**src/rtl/uart_pkg.sv**
```systemverilog
// Shared definitions for the UART receive path: byte width and the
// sequencing-controller state encoding.
package uart_pkg;

    localparam int UART_DATA_W = 8;

    typedef enum logic [1:0] {
        OFF     = 2'd0,
        ARM     = 2'd1,
        RUN     = 2'd2,
        RECOVER = 2'd3
    } rx_state_e;

endpackage

```
**src/rtl/uart_rx_fifo.sv**
```systemverilog
// Small synchronous FIFO holding received bytes. Pointers carry one extra
// wrap bit so full and empty can be told apart. The head is read
// combinationally so a pop exposes the next byte on the following cycle.
// Flush empties the FIFO and wins over push and pop.
module uart_rx_fifo
    import uart_pkg::*;
#(
    parameter int DEPTH = 4,
    parameter int AW    = 2
) (
    input  logic                   clk,
    input  logic                   arst_n,
    input  logic                   push,
    input  logic                   pop,
    input  logic                   flush,
    input  logic [UART_DATA_W-1:0] din,
    output logic [UART_DATA_W-1:0] dout,
    output logic                   full,
    output logic                   empty,
    output logic [AW:0]            level
);

    logic [UART_DATA_W-1:0] mem [DEPTH];
    logic [AW:0]            wr_ptr_reg;
    logic [AW:0]            rd_ptr_reg;
    logic                   do_pop;

    assign empty  = (wr_ptr_reg == rd_ptr_reg);
    assign full   = (wr_ptr_reg[AW] != rd_ptr_reg[AW]) &&
                    (wr_ptr_reg[AW-1:0] == rd_ptr_reg[AW-1:0]);
    assign level  = wr_ptr_reg - rd_ptr_reg;
    assign do_pop = pop && !empty;
    // An empty FIFO presents zero rather than a stale entry.
    assign dout   = empty ? '0 : mem[rd_ptr_reg[AW-1:0]];

    // Storage write; the caller only pushes when a slot is free this cycle.
    always_ff @(posedge clk) begin
        if (push && !flush) begin
            mem[wr_ptr_reg[AW-1:0]] <= din;
        end
    end

    // Pointer update with flush taking priority.
    always_ff @(posedge clk or negedge arst_n) begin
        if (!arst_n) begin
            wr_ptr_reg <= '0;
            rd_ptr_reg <= '0;
        end else if (flush) begin
            wr_ptr_reg <= '0;
            rd_ptr_reg <= '0;
        end else begin
            if (push)   wr_ptr_reg <= wr_ptr_reg + 1'b1;
            if (do_pop) rd_ptr_reg <= rd_ptr_reg + 1'b1;
        end
    end

endmodule

```
**src/rtl/uart_rx_ctrl.sv**
```systemverilog
// UART receive sequencing controller. Sequences the receive FSM enable and
// sync reset, buffers completed frames in uart_rx_fifo, streams them to the
// host and keeps framing-error / overrun status.
// Optional parity-error accounting is enabled with UART_RX_CTRL_PARITY_EN.
module uart_rx_ctrl
    import uart_pkg::*;
#(
    parameter int DEPTH       = 4,
    parameter int AW          = 2,
    parameter int ERR_W       = 8,
    parameter int RECOVER_CYC = 2
) (
    input  logic                   clk,
    input  logic                   arst_n,
    input  logic                   cfg_en,
    input  logic                   cfg_flush,
    input  logic                   rx_busy,
    input  logic                   rx_done,
    input  logic                   rx_err,
    input  logic [UART_DATA_W-1:0] rx_data,
    output logic                   rx_en,
    output logic                   rx_rst,
    output logic                   m_valid,
    output logic [UART_DATA_W-1:0] m_data,
    input  logic                   m_ready,
    output logic [AW:0]            fifo_level,
    output logic                   overrun,
    output logic [ERR_W-1:0]       err_cnt
`ifdef UART_RX_CTRL_PARITY_EN
    ,
    input  logic                   rx_par_err,
    output logic [ERR_W-1:0]       par_cnt
`endif
);

    localparam int RCW = (RECOVER_CYC > 1) ? $clog2(RECOVER_CYC) : 1;

    rx_state_e        state_reg, state_next;
    logic [RCW-1:0]   rec_cnt_reg;
    logic [ERR_W-1:0] err_cnt_reg;
    logic             overrun_reg;
    logic             fifo_full, fifo_empty;
    logic             in_run, frame_ok, par_ok, pop, push;

    assign in_run   = (state_reg == RUN);
    // A frame is only captured while running and when its framing was good.
    assign frame_ok = in_run && rx_done && !rx_err && par_ok;
    assign pop      = m_valid && m_ready;
    // A full FIFO still accepts when the host drains a slot in the same cycle.
    assign push     = frame_ok && !cfg_flush && (!fifo_full || pop);
    assign m_valid  = !fifo_empty;
    assign overrun  = overrun_reg;
    assign err_cnt  = err_cnt_reg;

    uart_rx_fifo #(
        .DEPTH (DEPTH),
        .AW    (AW)
    ) u_fifo (
        .clk    (clk),
        .arst_n (arst_n),
        .push   (push),
        .pop    (pop),
        .flush  (cfg_flush),
        .din    (rx_data),
        .dout   (m_data),
        .full   (fifo_full),
        .empty  (fifo_empty),
        .level  (fifo_level)
    );

    // State register.
    always_ff @(posedge clk or negedge arst_n) begin
        if (!arst_n) state_reg <= OFF;
        else         state_reg <= state_next;
    end

    // Next state and receive-FSM control; flush forces a restart via RECOVER.
    always_comb begin
        state_next = state_reg;
        rx_en      = 1'b0;
        rx_rst     = 1'b1;
        case (state_reg)
            OFF: begin
                if (cfg_en) state_next = ARM;
            end
            ARM: begin
                rx_en      = 1'b1;
                rx_rst     = 1'b0;
                state_next = RUN;
            end
            RUN: begin
                rx_en  = 1'b1;
                rx_rst = 1'b0;
                if (rx_err) begin
                    state_next = RECOVER;
                end else if (!cfg_en && (!rx_busy || rx_done)) begin
                    // Let an in-flight frame finish before switching off.
                    state_next = OFF;
                end
            end
            RECOVER: begin
                if (rec_cnt_reg == RCW'(RECOVER_CYC - 1)) begin
                    state_next = cfg_en ? ARM : OFF;
                end
            end
            default: state_next = OFF;
        endcase
        if (cfg_flush) state_next = RECOVER;
    end

    // Cycles spent in RECOVER; restarts on entry and on every flush.
    always_ff @(posedge clk or negedge arst_n) begin
        if (!arst_n)                                rec_cnt_reg <= '0;
        else if (cfg_flush || state_reg != RECOVER) rec_cnt_reg <= '0;
        else                                        rec_cnt_reg <= rec_cnt_reg + 1'b1;
    end

    // Saturating framing-error counter.
    always_ff @(posedge clk or negedge arst_n) begin
        if (!arst_n)                                    err_cnt_reg <= '0;
        else if (cfg_flush)                             err_cnt_reg <= '0;
        else if (in_run && rx_err && err_cnt_reg != '1) err_cnt_reg <= err_cnt_reg + ERR_W'(1);
    end

    // Sticky overrun: a good frame found no room in the FIFO.
    always_ff @(posedge clk or negedge arst_n) begin
        if (!arst_n)                            overrun_reg <= 1'b0;
        else if (cfg_flush)                     overrun_reg <= 1'b0;
        else if (frame_ok && fifo_full && !pop) overrun_reg <= 1'b1;
    end

`ifdef UART_RX_CTRL_PARITY_EN
    logic [ERR_W-1:0] par_cnt_reg;

    assign par_ok  = !rx_par_err;
    assign par_cnt = par_cnt_reg;

    // Saturating parity-error counter; framing was valid so no RECOVER.
    always_ff @(posedge clk or negedge arst_n) begin
        if (!arst_n)        par_cnt_reg <= '0;
        else if (cfg_flush) par_cnt_reg <= '0;
        else if (in_run && rx_done && !rx_err && rx_par_err && par_cnt_reg != '1)
            par_cnt_reg <= par_cnt_reg + ERR_W'(1);
    end
`else
    assign par_ok = 1'b1;
`endif

endmodule

```
**config.mk**
```make
export PLATFORM = ihp-sg13g2
export DESIGN_NAME = uart_rx_ctrl
export DESIGN_NICKNAME = d
export VERILOG_FILES = /design/src/rtl/uart_pkg.sv /design/src/rtl/uart_rx_fifo.sv /design/src/rtl/uart_rx_ctrl.sv
export SDC_FILE = /design/constraint.sdc
export NUM_CORES = 1
export LEC_CHECK = 0
export CORE_MARGIN = 20
export CORE_UTILIZATION = 55
export DETAILED_ROUTE_END_ITERATION = 7
export DONT_BUFFER_PORTS = 1
export GPL_ROUTABILITY_DRIVEN = 0
export PLACE_DENSITY_LB_ADDON = 0.25
export SYNTH_ARGS = -nofsm -noshare
export SYNTH_HDL_FRONTEND = slang
export SYNTH_SLANG_ARGS = --single-unit
```
**constraint.sdc**
```tcl
create_clock -name clk -period 1.5 [get_ports clk]
set_input_delay 0.225 -clock clk [delete_from_list [all_inputs] [get_ports clk]]
set_output_delay 0.225 -clock clk [all_outputs]
set_load 0.03 [all_outputs]
```
Word-level counts from Yosys, hierarchy flattened --
Memory sizes are Yosys's and may differ from the RTL's. Index checks and enable logic that the tools add are counted. W data, S select, Z words.
Word-level totals: bits of input ports 16, RAM bits 32, memories kept 1, register bits 18, output and inout port bits 23, logic and storage cells 74
Operators by class: multiplexer cells 21, add/sub/neg operators 5, eq/ne operators 11, reduce and logical (&&, ||, !) cells 30
Memory list:
- u_fifo.mem | words 4, bits a word 8, read ports 1, clocked after memory_dff 0, write ports 1, line uart_rx_fifo.sv:23 | logic [UART_DATA_W-1:0] mem [DEPTH];
Operators by type and width (number):
- $mux W8 | 3
- $logic_and A1 B1 Y1 | 13
- $mux W3 | 4
- $mux W2 | 5
- $add A8 B1 Y8 const B | 1
- $mux W1 | 8
- $ne A8 B8 Y1 const B | 1
- $pmux W2 S4 | 1
- $reduce_bool A2 Y1 | 4
- $logic_not A1 Y1 | 7
- $add A3 B1 Y3 const B | 2
- $ne A3 B3 Y1 const B | 2
- $eq A2 B2 Y1 const B | 2
- $ne A4 B3 Y1 const B | 1
- $eq A3 B3 Y1 | 1
- $logic_or A1 B1 Y1 | 3
- $reduce_and A3 Y1 | 1
- $sub A3 B3 Y3 | 1
- $eq A2 B1 Y1 const B | 1
- $eq A2 B2 Y1 | 1
- $logic_not A2 Y1 | 1
- $ne A2 B2 Y1 const B | 1
- $reduce_or A2 Y1 | 1
- $add A1 B1 Y1 const B | 1
- $ne A1 B1 Y1 | 1

Logic depth before layout (Yosys ltp) --
Gate-level depths: netlist of run 1.
depth after elaboration 8, mapped depth 6, mapped depth without buffers 4

Hierarchy --
Synthesis of run 1 repeated with hierarchy kept, for this count alone.
Second synthesis, totals: cell total of the unflattened synthesis 217, area, all modules 4603.1 µm²
By module, submodules not included:
- uart_rx_fifo | area an instance 3356.6 µm², sequential area each 1861.6 µm², instances 1, cells an instance 139
- uart_rx_ctrl | area an instance 1246.5 µm², sequential area each 587.9 µm², instances 1, cells an instance 78

Worst setup path before layout of run 1 --
OpenSTA, ideal clock, no wires.
path type flip-flop to flip-flop, from register u_fifo.rd_ptr_reg[0], to memory u_fifo.mem[0][0], library setup time 0.122 ns, data required time 1.378 ns, buffers on the path 1, data arrival time 1.356 ns, stages on the path, launching flop included 6, path slack 0.022 ns, period minus slack after synthesis 1.478 ns, path through dfrbpq_1 > buf_8 > xor2_1 > nor4_2 > nor4_2 > mux2_1
Between the ends: cells in the longest elaborated chain, start to end 8, elaborated cells between the ends (all ways) 11, those cells by class 2 x eq/ne; 2 x mux; 7 x reduce/logical
Ends and longest elaborated chain:
- start: declaration | line uart_rx_fifo.sv:25 | logic [AW:0] rd_ptr_reg;
- start signal: assignment | line uart_rx_fifo.sv:53 | if (do_pop) rd_ptr_reg <= rd_ptr_reg + 1'b1;
- $eq A3 B3 Y1 / $eq A2 B2 Y1 (equally long branches) | line uart_rx_fifo.sv:28, uart_rx_fifo.sv:30
- $logic_not A1 Y1 / $logic_and A1 B1 Y1 (equally long branches) | line uart_rx_ctrl.sv:51, uart_rx_fifo.sv:29
- $logic_and A1 B1 Y1 / $logic_not A1 Y1 (equally long branches) | line uart_rx_ctrl.sv:48, uart_rx_ctrl.sv:50
- $logic_or A1 B1 Y1 (*) | line uart_rx_ctrl.sv:50 | assign push = frame_ok && !cfg_flush && (!fifo_full || pop);
- $logic_and A1 B1 Y1 (*) | line uart_rx_ctrl.sv:50
- $logic_and A1 B1 Y1 (*) | line uart_rx_fifo.sv:38 | if (push && !flush) begin
- $mux W1 (*) | line uart_rx_fifo.sv:38
- $mux W1 (implied by the code) (*) | line uart_rx_fifo.sv:39 | mem[wr_ptr_reg[AW-1:0]] <= din;
- end: declaration | line uart_rx_fifo.sv:23
Mark *: on every way between the ends. The rest lies on a longest branch, timed or not.

Final worst setup path of run 1 --
from register u_fifo.rd_ptr_reg[0], to output port m_data[7]
Between the ends: cells in the longest elaborated chain, start to end 2, elaborated cells between the ends (all ways) 3, those cells by class 1 x eq/ne; 1 x mux; 1 x memory
Ends and longest elaborated chain:
- $mem_v2 Z4 W8 / $eq A3 B3 Y1 (equally long branches)
- $mux W8 (*) | line uart_rx_fifo.sv:34 | assign dout = empty ? '0 : mem[rd_ptr_reg[AW-1:0]];
- end: declaration | line uart_rx_ctrl.sv:24 | output logic [UART_DATA_W-1:0] m_data,
Marks and branches as above.

==> results_dict.tcl, run 1 <==
set metrics [dict create \
    pin_count 39 \
    slowest_stage "mux4_1" \
    syn_area_per_cell_sq_um 21.7 \
    grt_pass1_wl_mm 11.5 \
    vias_per_cell 6.16 \
    critical_path_required_ns 1.27 \
    timing.hold.worst_path_depth 1 \
    fin_crit_sh_pct 94.2 \
    worstSetupEndpointType "primary output" \
    grt_use_total_pct 6.08 \
    drt-pass1-iter-count 4 \
    area_growth_pct 9.30 \
    metal3RoutedLength_mm 3.32 \
    path_class "flop to primary output" \
    vias 1625 \
    ff2ff_path_depth 5 \
    detail-route-antenna-nets 0 \
    drv_fanout 0 \
    fin_skew_ns 0.00334 \
    ir_worst_vdd_uv 2600 \
    cts_buffer_depth 2 \
    tns_ns 0 \
    insertion_delay_ns 0.24 \
    arrival_ns 1.19 \
    hold_class "input pin to flop" \
    first_iter_violations 84 \
    drv_slew 0 \
    setup_viol 0 \
    metal2_length_mm 3.75 \
    root_buffer "buf_4" \
    max_stage_delay_ns 0.29 \
    reg2reg_to "u_fifo.mem[1][1]" \
    reg2reg_from "u_fifo.rd_ptr_reg[1]" \
    antenna_found_initial 0 \
    ys_seq_area_share_pct 53.7 \
    setup_slack_ns 0.0865 \
    grt.busiest_layer "Metal2" \
    worst_pin_slew_ns 0.288 \
    die_h_um 131 \
    diodes 0 \
    start_kind "flop" \
    clkTransAtPathRegs_ns 0.05 \
    detail_route.wl_per_cell_um 27.1 \
    dieWidth_um 131 \
    hp-start "cfg_flush" \
    use_metal2_pct 15.1 \
    ys_types 32 \
    placementRows 23 \
    overflow 0 \
    p_per_area_mw_per_mm2 562 \
    ys_seq_elements 50 \
    cts_tree "done" \
    r2r_setup_slack_ns 0.14 \
    post-route-min-period_ns 1.41 \
    hold_violations 0 \
    htreeDepth 3 \
    crit_fanout 8 \
    grt_util_metal4_pct 0 \
    ctsHoldBuffers 0 \
    wl_metal4_um 78 \
    synthFlopType "dfrbpq_1" \
    metal3_usage_pct 9.86 \
    grt_pass1_vias 1755 \
    drive_above_1_share_pct 7.20 \
    rsz0062_at_grt "no" \
    max_freq_ghz 0.707 \
    dp_slack_ns 0.152 \
    die_area_sq_mm 0.0172 \
    largest_register_ffs 32 \
    synth_cells 210 \
    cts.sinks 50 \
    wirelength_mm 7.15 \
    drc_errors 0 \
    nets 276 \
    holdPathEnd "overrun" \
    worstPathCellList "buf_2 > mux4_1 > and2_1" \
    cts_resized 0 \
    synthesis.area_sq_mm 0.00456 \
    outcome "completed" \
    fp.coreArea_sq_mm 0.00789 \
    postCtsSetupBuffers 0 \
    grt_max_degree 20 \
    drv_cap 0 \
    slew_headroom_pct 88.5 \
    io_buffer_count 0 \
    cts_buffers 9 \
    start_util_pct 57.9 \
    tap_cells 0 \
    ys.warnings.count 1 \
    holdWs_ns 0.0380 \
    dpl.hpwl_mm 5.34 \
    p_leak_nw 209 \
]
-- cell usage in the layout (no fill, tap or decap), types with 9 or more instances in the layout --
| master | count |
|---|---|
| inv_1 | 16 |
| dfrbpq_1 | 50 |
| tiehi | 32 |
| mux2_1 | 36 |
| buf_1 | 14 |
| buf_4 | 9 |
| and2_1 | 11 |
| nand2_1 | 10 |
| a21oi_1 | 13 |
-- cells in the mapped netlist (2+ instances only) --
| master | count | area [sq um] |
|---|---|---|
| a21oi_1 | 13 | 118 |
| a221oi_1 | 2 | 29.0 |
| and2_1 | 11 | 99.8 |
| and3_1 | 2 | 25.4 |
| and4_1 | 3 | 43.5 |
| buf_1 | 5 | 36.3 |
| buf_2 | 2 | 18.1 |
| buf_8 | 2 | 47.2 |
| dfrbpq_1 | 50 | 2450 |
| inv_1 | 10 | 54.4 |
| mux2_1 | 36 | 653 |
| mux4_1 | 8 | 305 |
| nand2_1 | 10 | 72.6 |
| nand3_1 | 6 | 54.4 |
| nand4_1 | 3 | 32.7 |
| nor2_1 | 8 | 58.1 |
| nor2b_1 | 7 | 63.5 |
| nor3_1 | 6 | 54.4 |
| nor4_2 | 4 | 87.1 |
| o21ai_1 | 5 | 45.4 |
| xnor2_1 | 4 | 58.1 |
| xor2_1 | 3 | 43.5 |
-- layout make-up --
type,count,area [sq um]
Inverter,10,54.4
Clock inverter,6,32.7
Tie cell,32,232
Timing Repair Buffer,18,152
Fill cell,364,2900
Clock buffer,9,131
Sequential cell,50,2450
Multi-Input combinational cell,139,1940
-- cells by family (layout without fill, tap and decap cells) --
group	after synthesis	in the layout	share of synthesized area [%]
simple gates	68	68	15.0
mux	44	44	21.0
flops	50	50	53.7
compound gates	20	20	4.21
xor+xnor	7	7	2.23
other cells	1	32	0.159
buf+inv	20	43	3.74
-- worst max-delay path: cells and delay by family, from the launching register on --
| family | cells | cell delay [ns] |
|---|---|---|
| muxes | 1 | 0.29 |
| DFF | 1 | 0.26 |
| buffers and inverters | 1 | 0.25 |
| and+or+nand+nor | 1 | 0.15 |
-- worst max path at each step --
stage / start / to / slack, ns / cells past startpoint
finish: u_fifo.rd_ptr_reg[0] / m_data[7] / 0.09 / 3
global route: u_fifo.rd_ptr_reg[0] / m_data[0] / 0.007 / 4
CTS: u_fifo.rd_ptr_reg[0] / m_data[7] / 0.07 / 3
detailed placement: u_fifo.rd_ptr_reg[1] / u_fifo.mem[1][1] / 0.15 / 5
global placement: state_reg[1] / u_fifo.mem[2][0] / 0.22 / 5
floorplan: u_fifo.rd_ptr_reg[0] / u_fifo.mem[0][0] / 0.02 / 5
-- layer usage --
| layer | part of all wire (%) | up-vias |
|---|---|---|
| Metal2 | 52 | 744 |
| Metal3 | 46 | 15 |
| Metal1 | - | 866 |
| Metal4 | 1.1 | 0 |
| Metal5 | 0 | - |
-- metrics by stage --
| stage | util, % | instance area [sq um] | total power, W | cells |
|---|---|---|---|---|
| 2_1_floorplan | - | 4790 | 0.00225 | 241 |
| 3_3_place_gp | 61.2 | 4820 | 0.00229 | 249 |
| 3_5_place_dp | 61.2 | 4820 | 0.00230 | 249 |
| 4_1_cts | 63.2 | 4990 | 0.00282 | 264 |
| 5_1_grt | 63.2 | 4990 | 0.00290 | 264 |
| 6_report | 63.2 | 4990 | 0.00280 | 264 |
-- power breakdown --
group,internal (W),switching [W],total [W]
sequential,0.00195,0.0000480,0.00199
combinational,0.000163,0.000120,0.000284
clock,0.000233,0.000293,0.000526
total,0.00234,0.000461,0.00280
No activity file was read; power rests on OpenSTA's default activity.
==> run 2, diff against run 1 <==
CELL_PAD_IN_SITES_DETAIL_PLACEMENT = 2   (was unset)
CELL_PAD_IN_SITES_GLOBAL_PLACEMENT = 2   (was unset)
CORE_UTILIZATION = 44   (was 55)
==> results_dict.tcl, run 2 (synthesized netlist as in run 1, its figures left out) <==
set metrics [dict create \
    outcome "completed" \
    tns_ns 0 \
    wirelength_mm 8.58 \
    ctsHoldBuffers 0 \
    dpl.hpwl_mm 6.27 \
    grt_pass1_vias 1934 \
    drv_slew 0 \
    reg2reg_from "u_fifo.wr_ptr_reg[1]" \
    dieWidth_um 142 \
    drv_fanout 0 \
    layout_commonest_cell "dfrbpq_1" \
    fin_crit_sh_pct 95.4 \
    root_buffer "buf_4" \
    overflow 0 \
    metal3RoutedLength_mm 3.69 \
    io_buffer_count 0 \
    drive_above_1_share_pct 9.56 \
    pin_count 39 \
    ir_worst_vdd_uv 3350 \
    cts_buffer_depth 2 \
    worstSetupEndpointType "primary output" \
    hp-start "cfg_flush" \
    fin_skew_ns 0.00412 \
    post-route-min-period_ns 1.43 \
    p_leak_nw 324 \
    nets 284 \
    tap_cells 0 \
    vias_per_cell 6.21 \
    area_growth_pct 11.4 \
    first_iter_violations 90 \
    setup_viol 0 \
    max_freq_ghz 0.699 \
    placed_cell_area_sq_mm 0.00485 \
    path_class "flop to primary output" \
    cts_tree "done" \
    max_stage_delay_ns 0.23 \
    drc_errors 0 \
    grt_max_degree 20 \
    clkTransAtPathRegs_ns 0.05 \
    hold_violations 0 \
    antenna_found_initial 0 \
    detail-route-antenna-nets 0 \
    cts_buffers 9 \
    slowest_stage "dfrbpq_1" \
    placementRows 26 \
    insertion_delay_ns 0.23 \
    arrival_ns 1.21 \
    crit_fanout 8 \
    metal2_length_mm 4.79 \
    wl_metal4_um 92 \
    largest_register_ffs 32 \
    post-place-cells 251 \
    slew_headroom_pct 89.9 \
    die_h_um 142 \
    finalPower_w 0.00283 \
    cp-startpoint "u_fifo.rd_ptr_reg[0]" \
    grt_pass1_wl_mm 13.6 \
    vias 1688 \
    start_util_pct 45.8 \
    final_cell_mix "dfrbpq_1 (50), mux2_1 (36), tiehi (32)" \
    cts.sinks 50 \
    worst_pin_slew_ns 0.254 \
    fp.coreArea_sq_mm 0.00995 \
    start_kind "flop" \
    drt-pass1-iter-count 4 \
    detail_route.wl_per_cell_um 31.5 \
    diodes 0 \
    critical_path_required_ns 1.27 \
    die_area_sq_mm 0.0201 \
    fin_cells 272 \
    final_util_pct 51.1 \
    drv_cap 0 \
    worstPathCellList "buf_2 > nand2_1 > a21oi_1 > xnor2_1 > buf_8" \
    htreeDepth 3 \
    grt_use_total_pct 6.19 \
    p_per_area_mw_per_mm2 557 \
    design_area_sq_mm 0.00508 \
    hold_class "input pin to flop" \
]
## run 2: cell types whose count changed in the layout (fill, tap and decap cells not counted)
| cell | previous run | this run |
|---|---|---|
| buf_2 | 3 | 7 |
| buf_4 | 9 | 11 |
| buf_1 | 14 | 15 |
| buf_8 | 1 | 2 |
## run 2: final cells by class
cell class                 instances  area, sq um
clock buffer                       9          131
clock inverter                     6         32.7
fill                             587         4870
inverter                          10         54.4
multi-input combinational        139         1940
sequential                        50         2450
tie                               32          232
timing repair buffer              26          249
## run 2: repair_timing
action,4_1_cts,5_1_grt
hold endpoints to repair,0,0
setup endpoints to repair,11,11
resized for setup,2,1
setup buffers,2,4
pin swaps,1,2
## run 2: metrics by stage
step	hold WS, ns	setup WS [ns]
floorplan	0.243	0.0223
global placement	0.258	0.168
detailed placement	0.266	0.0758
CTS	0.0412	0.0511
global route	0.0284	-0.0167
finish	0.0392	0.0695
## run 2: worst max-delay path: cells and delay by family, from the launching register on
family	cells	cell delay, ns
buf+inv	2	0.34
flops	1	0.23
xor+xnor	1	0.16
simple gates	1	0.13
compound gates	1	0.11
## run 2: per-layer routing
metal / global-route usage, % / share of wire (%)
Metal5: 0 / 0
Metal2: 16.0 / 56
Metal4: 0 / 1.1
Metal3: 9.55 / 43
## run 2: final timing paths
check	slack, ns	to	cells after the start
setup reg to reg	0.15	u_fifo.mem[2][5]	6
hold / removal	0.04	err_cnt[7]	1
min in group asynchronous	0.08	state_reg[0]	0
max in group asynchronous	1.39	u_fifo.rd_ptr_reg[2]	0
setup / recovery	0.07	fifo_level[2]	5
hold reg to reg	0.28	rec_cnt_reg	1
## run 2: where the power goes
group	total [W]	internal [W]	switching (W)
clock	0.000540	0.000233	0.000307
combinational	0.000302	0.000176	0.000126
sequential	0.00199	0.00195	0.0000459
total	0.00283	0.00235	0.000478
==> run 3, diff against run 2 <==
BUFFER_PORTS_ARGS = -buffer_cell sg13g2_buf_2   (was unset)
CORE_MARGIN = 30   (was 20)
CORE_UTILIZATION = 40   (was 44)
DONT_BUFFER_PORTS = unset   (was 1)
SYNTH_HIERARCHICAL = 1   (was unset)
==> results_dict.tcl, run 3 <==
set metrics [dict create \
    p_leak_nw 379 \
    pin_count 39 \
    yosys.area_share.simple_pct 13.8 \
    slew_headroom_pct 89.5 \
    synth_cells 217 \
    worst_pin_slew_ns 0.262 \
    layout_commonest_cell "dfrbpq_1" \
    p_per_area_mw_per_mm2 525 \
    ys_types 31 \
    vias_per_cell 5.60 \
    grt_pass1_vias 1993 \
    htreeDepth 3 \
    grt_pass1_wl_mm 13.6 \
    outcome "completed" \
    worstSetupEndpointType "flop" \
    die_h_um 167 \
    ff2ff_path_depth 11 \
    fin_crit_sh_pct 92.9 \
    start_kind "flop" \
    ir_worst_vdd_uv 5050 \
    drive_above_1_share_pct 21.1 \
    vias 1781 \
    hp-start "cfg_flush" \
    drv_cap 0 \
    synth_top_cell_by_area "dfrbpq_1" \
    area_growth_pct 18.6 \
    drt-pass1-iter-count 4 \
    reg2reg_from "u_fifo/rd_ptr_reg[0]" \
    path_class "flop to flop" \
    synth_area_leaders "dfrbpq_1 (53%), mux2_1 (13%), mux4_1 (6.6%), and2_1 (2.6%), xnor2_1 (2.2%)" \
    arrival_ns 1.51 \
    reg2reg_to "u_fifo/mem[0][7]" \
    hold_violations 0 \
    grt_max_degree 9 \
    detail-route-antenna-nets 0 \
    wl_metal4_um 51 \
    cts_tree "done" \
    fp.coreArea_sq_mm 0.0113 \
    start_util_pct 40.8 \
    max_freq_ghz 0.717 \
    synth_top_cell_area_share_pct 53.2 \
    synth-compound-area-share_pct 4.45 \
    setup_viol 0 \
    r2r_setup_slack_ns 0.11 \
    placementRows 28 \
    synthesis.area_sq_mm 0.00460 \
    fin_skew_ns 0.00467 \
    synth_comb_area_leader "multiplexers" \
    combPwrFrac_pct 12.2 \
    timing.hold.worst_path_depth 2 \
    cts_buffer_depth 2 \
    io_buffer_count 38 \
    p_sw_share_pct 17.7 \
    holdPathEnd "u_fifo/rd_ptr_reg[1]" \
    p_int_w 0.00236 \
    tns_ns 0 \
    post-route-min-period_ns 1.39 \
    ctsHoldBuffers 0 \
    clkPwrFrac_pct 18.6 \
    switching_power_w 0.000507 \
    tap_cells 0 \
    p_seq_share_pct 69.2 \
    die_area_sq_mm 0.0280 \
    metal3RoutedLength_mm 3.97 \
    nets 330 \
    ys_seq_area_share_pct 53.2 \
    ys.warnings.count 4 \
    syn_area_per_cell_sq_um 21.2 \
    drv_slew 0 \
    root_buffer "buf_4" \
    grt_use_total_pct 4.40 \
    diodes 0 \
    hold_class "input pin to flop" \
    drv_fanout 0 \
    dp_slack_ns 0.0832 \
    synth_commonest_cells "dfrbpq_1 (50), mux2_1 (34), and2_1 (13), inv_1 (13), nor2_1 (12)" \
    largest_register_ffs 32 \
    detail_route.wl_per_cell_um 28.4 \
    cts.sinks 50 \
    setup_slack_ns 0.106 \
    synth_most_common_cell "dfrbpq_1" \
    dieWidth_um 167 \
    drc_errors 0 \
    first_iter_violations 112 \
    final_cell_mix "dfrbpq_1 (50), buf_2 (46), mux2_1 (34)" \
    wirelength_mm 9.05 \
    overflow 0 \
    cts_buffers 9 \
    crit_fanout 8 \
    dpl.hpwl_mm 6.98 \
    antenna_found_initial 0 \
    insertion_delay_ns 0.23 \
    critical_path_required_ns 1.62 \
    synthFlopType "dfrbpq_1" \
    synth_xor_area_share_pct 3.78 \
    synthMuxAreaShare_pct 20.0 \
    metal2_length_mm 5.02 \
    ys_seq_elements 50 \
    clkTransAtPathRegs_ns 0.05 \
    highest_layer "Metal4" \
]
## run 3: changes by cell type in the layout (fill, tap and decap cells not counted), sizes merged, moves of 4 or more
cell / before / now
buf: 35 / 73
inv: 16 / 20
nand2b: 1 / 6
nand3: 6 / 2
nor2: 8 / 13
o21ai: 5 / 11
## run 3: routing by layer
metal	up-vias	GRT usage, %
Metal5	-	0
Metal3	10	6.84
Metal1	964	-
Metal4	0	0
Metal2	807	11.2
## run 3: power by group through the flow
| stage | sequential (W) | clock (W) | combinational (W) |
|---|---|---|---|
| 3_3_place_gp | 0.00201 | 0 | 0.000341 |
| 6_report | 0.00199 | 0.000534 | 0.000349 |
| 4_1_cts | 0.00199 | 0.000561 | 0.000349 |
| 5_1_grt | 0.00199 | 0.000624 | 0.000382 |
| 2_1_floorplan | 0.00201 | 0 | 0.000251 |
| 3_5_place_dp | 0.00202 | 0 | 0.000347 |
## run 3: how the worst max path moves through the flow
stage | from | end | slack (ns)
after floorplan | u_fifo/wr_ptr_reg[1] | u_fifo/mem[2][0] | 0.01
after global placement | rx_err | u_fifo/mem[3][4] | 0.15
after detailed placement | u_fifo/rd_ptr_reg[0] | u_fifo/mem[0][7] | 0.08
after CTS | u_fifo/rd_ptr_reg[0] | m_data[7] | 0.003
after global routing | u_fifo/wr_ptr_reg[1] | u_fifo/mem[0][7] | -0.02
final | u_fifo/rd_ptr_reg[0] | u_fifo/mem[0][7] | 0.11
## run 3: stage by stage
step / instance area [sq um] / total power (W) / hold slack (ns) / utilization (%) / instances
2_1_floorplan: 4830 / 0.00226 / 0.233 / - / 248
3_3_place_gp: 5250 / 0.00235 / 0.242 / 46.5 / 301
3_5_place_dp: 5250 / 0.00236 / 0.252 / 46.5 / 301
4_1_cts: 5410 / 0.00290 / 0.186 / 48.0 / 316
5_1_grt: 5460 / 0.00299 / 0.162 / 48.4 / 318
6_report: 5460 / 0.00287 / 0.192 / 48.4 / 318
## run 3: final cells by class
class / instances / area, sq um
clock buffers: 9 / 131
clock inverters: 6 / 32.7
fillers: 726 / 5820
inverters: 14 / 81.6
multi-input cells: 143 / 1950
flip-flops and latches: 50 / 2450
tie cells: 32 / 232
repair buffers: 64 / 586
## run 3: cells by family after synthesis
logic type	after synthesis
AO/OA/AOI/OAI	22
XOR/XNOR	12
buffers and inverters	23
flip-flops	50
multiplexers	42
other	1
AND/OR/NAND/NOR	67
## run 3: repair_timing
| item | in CTS | in global routing |
|---|---|---|
| resized for setup | 1 | 11 |
| pin swaps | 0 | 2 |
| setup buffers | 0 | 2 |
| endpoints found under the setup margin | 1 | 30 |
## run 3: worst max-delay path, stage by stage (launching register included)
cell      delay, ns
dfrbpq_1       0.20
xnor2_1        0.11
nand3_1        0.07
inv_1          0.06
nor2b_1        0.07
nand2b_1       0.10
nand2b_1       0.07
nor2_2         0.08
buf_2          0.11
nand3b_1       0.13
buf_8          0.13
mux2_1         0.13
